## src/rtl/spi_pkg.sv

```systemverilog
// Shared types and constants for the SPI register bridge.
package spi_pkg;

  localparam int unsigned BYTE_W     = 8;
  localparam int unsigned CMD_ADDR_W = 7;
  localparam int unsigned CMD_RD_BIT = 7;

  localparam logic [BYTE_W-1:0] STATUS_BYTE_DEFAULT = 8'hA5;

  typedef enum logic [2:0] {
    ST_IDLE,
    ST_CMD_WR,
    ST_RD_REQ,
    ST_RD_WAIT,
    ST_RD_SEND
  } bridge_state_e;

  // Command byte layout: rw in the top bit (1 = read), register address below.
  typedef struct packed {
    logic                  rw;
    logic [CMD_ADDR_W-1:0] addr;
  } cmd_t;

endpackage

```

## src/rtl/spi_gap_timer.sv

```systemverilog
// Saturating cycle counter with clear/enable; flags when LIMIT counts have elapsed.
module spi_gap_timer #(
  parameter int unsigned LIMIT = 1024
) (
  input  logic i_Clk,
  input  logic i_Rst_n,
  input  logic i_Clk_en,
  input  logic i_clr,
  input  logic i_en,
  output logic o_expired_c
);

  localparam int unsigned      CNT_W   = $clog2(LIMIT + 1);
  localparam logic [CNT_W-1:0] LIMIT_V = CNT_W'(LIMIT);

  logic [CNT_W-1:0] cnt;

  // Clear wins over counting; the count parks at LIMIT until cleared.
  always_ff @(posedge i_Clk or negedge i_Rst_n) begin
    if (!i_Rst_n) begin
      cnt <= '0;
    end else if (i_Clk_en) begin
      if (i_clr)                        cnt <= '0;
      else if (i_en && cnt != LIMIT_V)  cnt <= cnt + CNT_W'(1);
    end
  end

  assign o_expired_c = (cnt == LIMIT_V);

endmodule

```

## src/rtl/spi_reg_bridge.sv

```systemverilog
// Decodes spiSlave bytes into local register reads/writes and returns read data
// as the next TX byte. One byte per SS frame; a transaction closes on a frame gap.
module spi_reg_bridge
  import spi_pkg::*;
#(
  parameter int unsigned ADDR_W      = 7,
  parameter int unsigned GAP_CYC     = 1024,
  parameter logic [7:0]  STATUS_BYTE = STATUS_BYTE_DEFAULT,
  parameter int unsigned RD_LAT_MAX  = 15
) (
  input  logic              i_Clk,
  input  logic              i_Rst_n,
  input  logic              i_Clk_en,
  input  logic [7:0]        i_rx_byte,
  input  logic              i_byte_ready,
  input  logic              i_spi_busy,
  output logic [7:0]        o_tx_byte,
  output logic              o_tx_ready,
  output logic [ADDR_W-1:0] o_reg_addr,
  output logic [7:0]        o_reg_wdata,
  output logic              o_reg_wr_en,
  output logic              o_reg_rd_en,
  input  logic [7:0]        i_reg_rdata,
  input  logic              i_reg_rvalid,
  output logic              o_err
);

  bridge_state_e     state, state_nxt;
  cmd_t              cmd_c;
  logic              busy_q;
  logic              tx_pend;
  logic [7:0]        tx_pend_byte;
  logic              gap_exp_c, lat_exp_c, gap_to_c, busy_rise_c;
  logic [ADDR_W-1:0] addr_nxt;
  logic [7:0]        wdata_nxt;
  logic              wr_en_nxt, rd_en_nxt, err_set_c;
  logic              tx_load_c, tx_drop_c;
  logic [7:0]        tx_load_byte_c;

  assign cmd_c       = cmd_t'(i_rx_byte);
  assign gap_to_c    = gap_exp_c && !i_byte_ready && (state != ST_IDLE);
  assign busy_rise_c = i_spi_busy && !busy_q;

  spi_gap_timer #(.LIMIT(GAP_CYC)) u_gap_timer (
    .i_Clk       (i_Clk),
    .i_Rst_n     (i_Rst_n),
    .i_Clk_en    (i_Clk_en),
    .i_clr       (i_byte_ready),
    .i_en        (!i_spi_busy),
    .o_expired_c (gap_exp_c)
  );

  spi_gap_timer #(.LIMIT(RD_LAT_MAX)) u_lat_timer (
    .i_Clk       (i_Clk),
    .i_Rst_n     (i_Rst_n),
    .i_Clk_en    (i_Clk_en),
    .i_clr       (state != ST_RD_WAIT),
    .i_en        (state == ST_RD_WAIT),
    .o_expired_c (lat_exp_c)
  );

  always_ff @(posedge i_Clk or negedge i_Rst_n) begin
    if (!i_Rst_n)      state <= ST_IDLE;
    else if (i_Clk_en) state <= state_nxt;
  end

  always_comb begin
    state_nxt = state;
    unique case (state)
      ST_IDLE:    if (i_byte_ready) state_nxt = cmd_c.rw ? ST_RD_REQ : ST_CMD_WR;
      ST_CMD_WR:  if (gap_to_c) state_nxt = ST_IDLE;
      ST_RD_REQ:  state_nxt = gap_to_c ? ST_IDLE : ST_RD_WAIT;
      ST_RD_WAIT: begin
        if (gap_to_c)                       state_nxt = ST_IDLE;
        else if (i_reg_rvalid || lat_exp_c) state_nxt = ST_RD_SEND;
      end
      ST_RD_SEND: begin
        if (i_byte_ready)  state_nxt = ST_RD_REQ;
        else if (gap_to_c) state_nxt = ST_IDLE;
      end
      default:    state_nxt = ST_IDLE;
    endcase
  end

  // Next values for the registered outputs and TX-byte update requests.
  always_comb begin
    addr_nxt       = o_reg_addr;
    wdata_nxt      = o_reg_wdata;
    wr_en_nxt      = 1'b0;
    rd_en_nxt      = 1'b0;
    err_set_c      = 1'b0;
    tx_load_c      = 1'b0;
    tx_load_byte_c = o_tx_byte;
    tx_drop_c      = 1'b0;

    if (o_reg_wr_en) addr_nxt = o_reg_addr + ADDR_W'(1);

    unique case (state)
      ST_IDLE:   if (i_byte_ready) addr_nxt = cmd_c.addr[ADDR_W-1:0];
      ST_CMD_WR: begin
        if (i_byte_ready) begin
          wdata_nxt = i_rx_byte;
          wr_en_nxt = 1'b1;
        end
      end
      ST_RD_REQ: begin
        if (i_byte_ready) err_set_c = 1'b1;
        if (!gap_to_c) begin
          rd_en_nxt = 1'b1;
          tx_drop_c = 1'b1;
        end
      end
      ST_RD_WAIT: begin
        if (i_byte_ready) err_set_c = 1'b1;
        if (!gap_to_c) begin
          if (i_reg_rvalid) begin
            tx_load_c      = 1'b1;
            tx_load_byte_c = i_reg_rdata;
          end else if (lat_exp_c) begin
            err_set_c      = 1'b1;
            tx_load_c      = 1'b1;
            tx_load_byte_c = 8'hFF;
          end
        end
      end
      ST_RD_SEND: if (i_byte_ready) addr_nxt = o_reg_addr + ADDR_W'(1);
      default: ;
    endcase

    if (gap_to_c) begin
      tx_load_c      = 1'b1;
      tx_load_byte_c = STATUS_BYTE;
    end

    // The master clocked out a byte we had not refreshed yet.
    if (busy_rise_c && (state == ST_RD_REQ || state == ST_RD_WAIT)) err_set_c = 1'b1;
  end

  // Register datapath; TX updates due mid-frame wait in tx_pend until busy drops.
  always_ff @(posedge i_Clk or negedge i_Rst_n) begin
    if (!i_Rst_n) begin
      busy_q       <= 1'b0;
      o_reg_addr   <= '0;
      o_reg_wdata  <= '0;
      o_reg_wr_en  <= 1'b0;
      o_reg_rd_en  <= 1'b0;
      o_err        <= 1'b0;
      o_tx_byte    <= STATUS_BYTE;
      o_tx_ready   <= 1'b1;
      tx_pend      <= 1'b0;
      tx_pend_byte <= '0;
    end else if (i_Clk_en) begin
      busy_q      <= i_spi_busy;
      o_reg_addr  <= addr_nxt;
      o_reg_wdata <= wdata_nxt;
      o_reg_wr_en <= wr_en_nxt;
      o_reg_rd_en <= rd_en_nxt;
      if (err_set_c) o_err <= 1'b1;
      if (tx_drop_c) begin
        o_tx_ready <= 1'b0;
        tx_pend    <= 1'b0;
      end else if (tx_load_c) begin
        if (i_spi_busy) begin
          tx_pend      <= 1'b1;
          tx_pend_byte <= tx_load_byte_c;
        end else begin
          o_tx_byte  <= tx_load_byte_c;
          o_tx_ready <= 1'b1;
          tx_pend    <= 1'b0;
        end
      end else if (tx_pend && !i_spi_busy) begin
        o_tx_byte  <= tx_pend_byte;
        o_tx_ready <= 1'b1;
        tx_pend    <= 1'b0;
      end
    end
  end

endmodule

```

## config.mk

```make
export PLATFORM = asap7
export DESIGN_NAME = spi_reg_bridge
export DESIGN_NICKNAME = d
export VERILOG_FILES = /design/src/rtl/spi_pkg.sv /design/src/rtl/spi_gap_timer.sv /design/src/rtl/spi_reg_bridge.sv
export SDC_FILE = /design/constraint.sdc
export NUM_CORES = 1
export LEC_CHECK = 0
export ABC_AREA = 1
export BUFFER_PORTS_ARGS = -buffer_cell BUFx2_ASAP7_75t_R
export CORE_UTILIZATION = 27
export CORNER = WC
export CTS_CLUSTER_SIZE = 12
export DETAILED_ROUTE_END_ITERATION = 10
export GPL_ROUTABILITY_DRIVEN = 1
export PLACE_DENSITY = 0.53
export SKIP_LAST_GASP = 1
export SYNTH_ARGS = -nofsm -noshare
export SYNTH_HDL_FRONTEND = slang
export SYNTH_SLANG_ARGS = --single-unit
```

## constraint.sdc

```tcl
# times in ps, capacitances in fF
create_clock -name i_Clk -period 950 [get_ports i_Clk]
set_input_delay 47.5 -clock i_Clk [delete_from_list [all_inputs] [get_ports i_Clk]]
set_output_delay 47.5 -clock i_Clk [all_outputs]
set_load 0.5 [all_outputs]
```

==> metrics <==
status=completed; Initial Util=27.4%; leak pwr=594 nW; hold violation total from the final report=0; H-tree Lvls=2; core area=206 µm²; Nets=556; Internal=0.000152 W; Worst setup EP type=flop; antenna cell count=0; Fmax=1.61 GHz; MaxCap Viol Count=0; synthesized flop and latch total=55; Cell Area, Synth=56.5 µm²; area of the die=271 µm²; GR Overflow Total=0; maximum fanout along the worst path=16; dpl cell area=64.1 µm²; Detailed Place HPWL=882 µm; post-route cell area=65.8 µm²; Setup crit start=state[2]; launching point of the worst reg2reg path=state[2]; Post CTS Setup Buffer Count=0; antenna violation net count after detailed routing=0; reg2reg setup slack=327 ps; Post-Syn Area per Cell=0.132 µm²; area grow syn2layout=16.3%; clock power share=10.8%; hold crit path type=in2reg; Net Switching=0.000119 W; ys async rst share=100%; routed via count=3,940; YS warnings=1; commonest non-fill, non-tap cell in the layout=INVx1; DR iter-0 viols=82; Remaining DRCs=0; Die Width=16.5 µm; Reg clk slew, reported paths=48 ps; detailed-router iteration count before antenna repair=4; Seq pwr share=33.6%; ratio of cells with drive above 1 in the final layout=24.3%; Total GRT Usage=5.38%; DR WL/cell=1.79 µm; worst path required time=1012 ps; Worst Tran Pin Value=227 ps; hold buffers post-CTS=11; Hold Crit Depth=4; Peak supply drop=0.900 mV; clock latency on the worst-skew pair=88 ps; setup_tns=0 ps; register area share after synthesis=36.9%; M4 wire len=66 µm; DR WL M3=580 µm; Sink Count=55; Power Dens Cells=4130 nW/µm²; slew margin rel.=29.1%; FP Rows=53; WL M2=458 µm; clk buf depth=2; post-synthesis cell count=429; largest net degree at the start of global routing=31; Final Util=31.9%; vias in the first global route=3,815; fin. max-slew vios=0; Tcrit/Tclk final=65.5%; r2r endpoint=tx_pend_byte[0]; fin crit period=623 ps; root buf cell=BUFx4; filler-free cell count of the finished design=641; Port Buffers=48; Resized cells post-CTS=0; worst reg-to-reg path cell count=8; TritonCTS buffer count=5; most frequent cells in the layout=INVx1 (66), BUFx2 (61), DFFASRHQNx1 (55), TIEHIx1 (55); final setup vio count=0; via-per-instance ratio=6.15; num ports=49; crit path to=tx_pend_byte[0]; Crit Path Class=reg2reg; die height=16.5 µm; skew final=6.79 ps; placer congestion estimate=0.561; first-pass GRT wire length=1870 µm; CP Launch Type=flop; post-synthesis cell type count=37; Worst Path Arrival=684 ps; Pwr Total=0.000272 W; top_reg_cell synth=DFFASRHQNx1; Gate power share=55.6%; wirelength, routed=1150 µm; Net Sw Frac=43.7%; post-placement cell count=622; CTS tree=done; RSZ-0062 raised after global routing=no
## power groups by stage
| stage | sequential, W | clock [W] | combinational [W] |
|---|---|---|---|
| 5_1_grt | 0.0000927 | 0.0000320 | 0.000160 |
| 3_5_place_dp | 0.0000928 | 0 | 0.000151 |
| 6_report | 0.0000912 | 0.0000294 | 0.000151 |
| 2_1_floorplan | 0.0000874 | 0 | 0.000129 |
| 4_1_cts | 0.0000913 | 0.0000305 | 0.000152 |
| 3_3_place_gp | 0.0000923 | 0 | 0.000150 |
## stage by stage
step,worst slack (ps),hold WS (ps)
6_report,327,8.46
3_3_place_gp,346,81.9
2_1_floorplan,472,4.66
5_1_grt,304,3.29
4_1_cts,327,6.58
3_5_place_dp,333,83.3
## critical path, stage by stage, from the launching register on
cell         delay [ps]
DFFASRHQNx1         141
AND3x4               74
INVx3                20
AOI21x1              32
AOI21x1             118
NOR2x2               61
NAND2x2              87
NAND2x1              31
NAND2x1              27
## synthesized netlist by cell type, types with 3 or more instances
cell         count  area, µm²
INVx1           66       2.89
DFFASRHQNx1     55       20.8
AO21x1          40       3.50
OAI21x1         40       4.67
AOI21x1         35       4.08
NOR2x1          35       3.06
NAND2x1         33       2.89
AND3x1          19       1.66
AND2x2          15       1.31
NAND2x2         14       2.04
BUFx2           13      0.948
OA21x2           9      0.919
NAND3x1          8       1.28
XOR2x2           7       1.12
NOR3x1           4      0.642
INVx2            3      0.175
OR3x1            3      0.262
## flip-flops by register name, indices dropped and copies added (netlist names)
signal,cells
o_tx_ready,1
tx_pend_byte,8
o_reg_wdata,8
o_reg_wr_en,1
busy_q,1
o_reg_rd_en,1
o_reg_addr,7
u_gap_timer.cnt,11
u_lat_timer.cnt,4
o_tx_byte,8
state,3
o_err,1
tx_pend,1
## how the worst min path moves through the flow
stage	slack, ps	start	to
2_1_floorplan	5	i_Rst_n	o_tx_byte[0]
3_3_place_gp	82	i_Rst_n	tx_pend_byte[7]
3_5_place_dp	83	i_Rst_n	tx_pend_byte[7]
4_1_cts	7	i_rx_byte[3]	o_reg_wdata[3]
5_1_grt	3	i_rx_byte[3]	o_reg_wdata[3]
6_report	8	i_reg_rdata[0]	tx_pend_byte[0]
## layer usage
metal	part of all wire (%)	vias to the layer above	global-route usage, %
M6	0	0	0
M5	3.7	0	1.72
M7	0	-	0
M3	51	133	11.0
M2	40	2229	12.0
M4	5.7	38	1.38
M1	-	1540	-
## kinds of logic (layout without fill, tap and decap cells)
family	Yosys count	count (layout)	synth area share (%)
simple gates	140	140	25.8
compound gates	136	136	26.4
buf+inv	89	141	8.59
flops	55	55	36.9
xor+xnor	8	8	2.27
other cells	1	55	0.0774
## layout make-up
class | instances | area [µm²]
Fill cell | 986 | 141
Multi-Input combinational cell | 284 | 30.8
Sequential cell | 55 | 20.8
Timing Repair Buffer | 62 | 4.53
Inverter | 71 | 3.21
Tap cell | 106 | 3.09
Tie cell | 55 | 2.41
Clock buffer | 6 | 0.685
Clock inverter | 2 | 0.190
(Power assumes the default switching activity.)
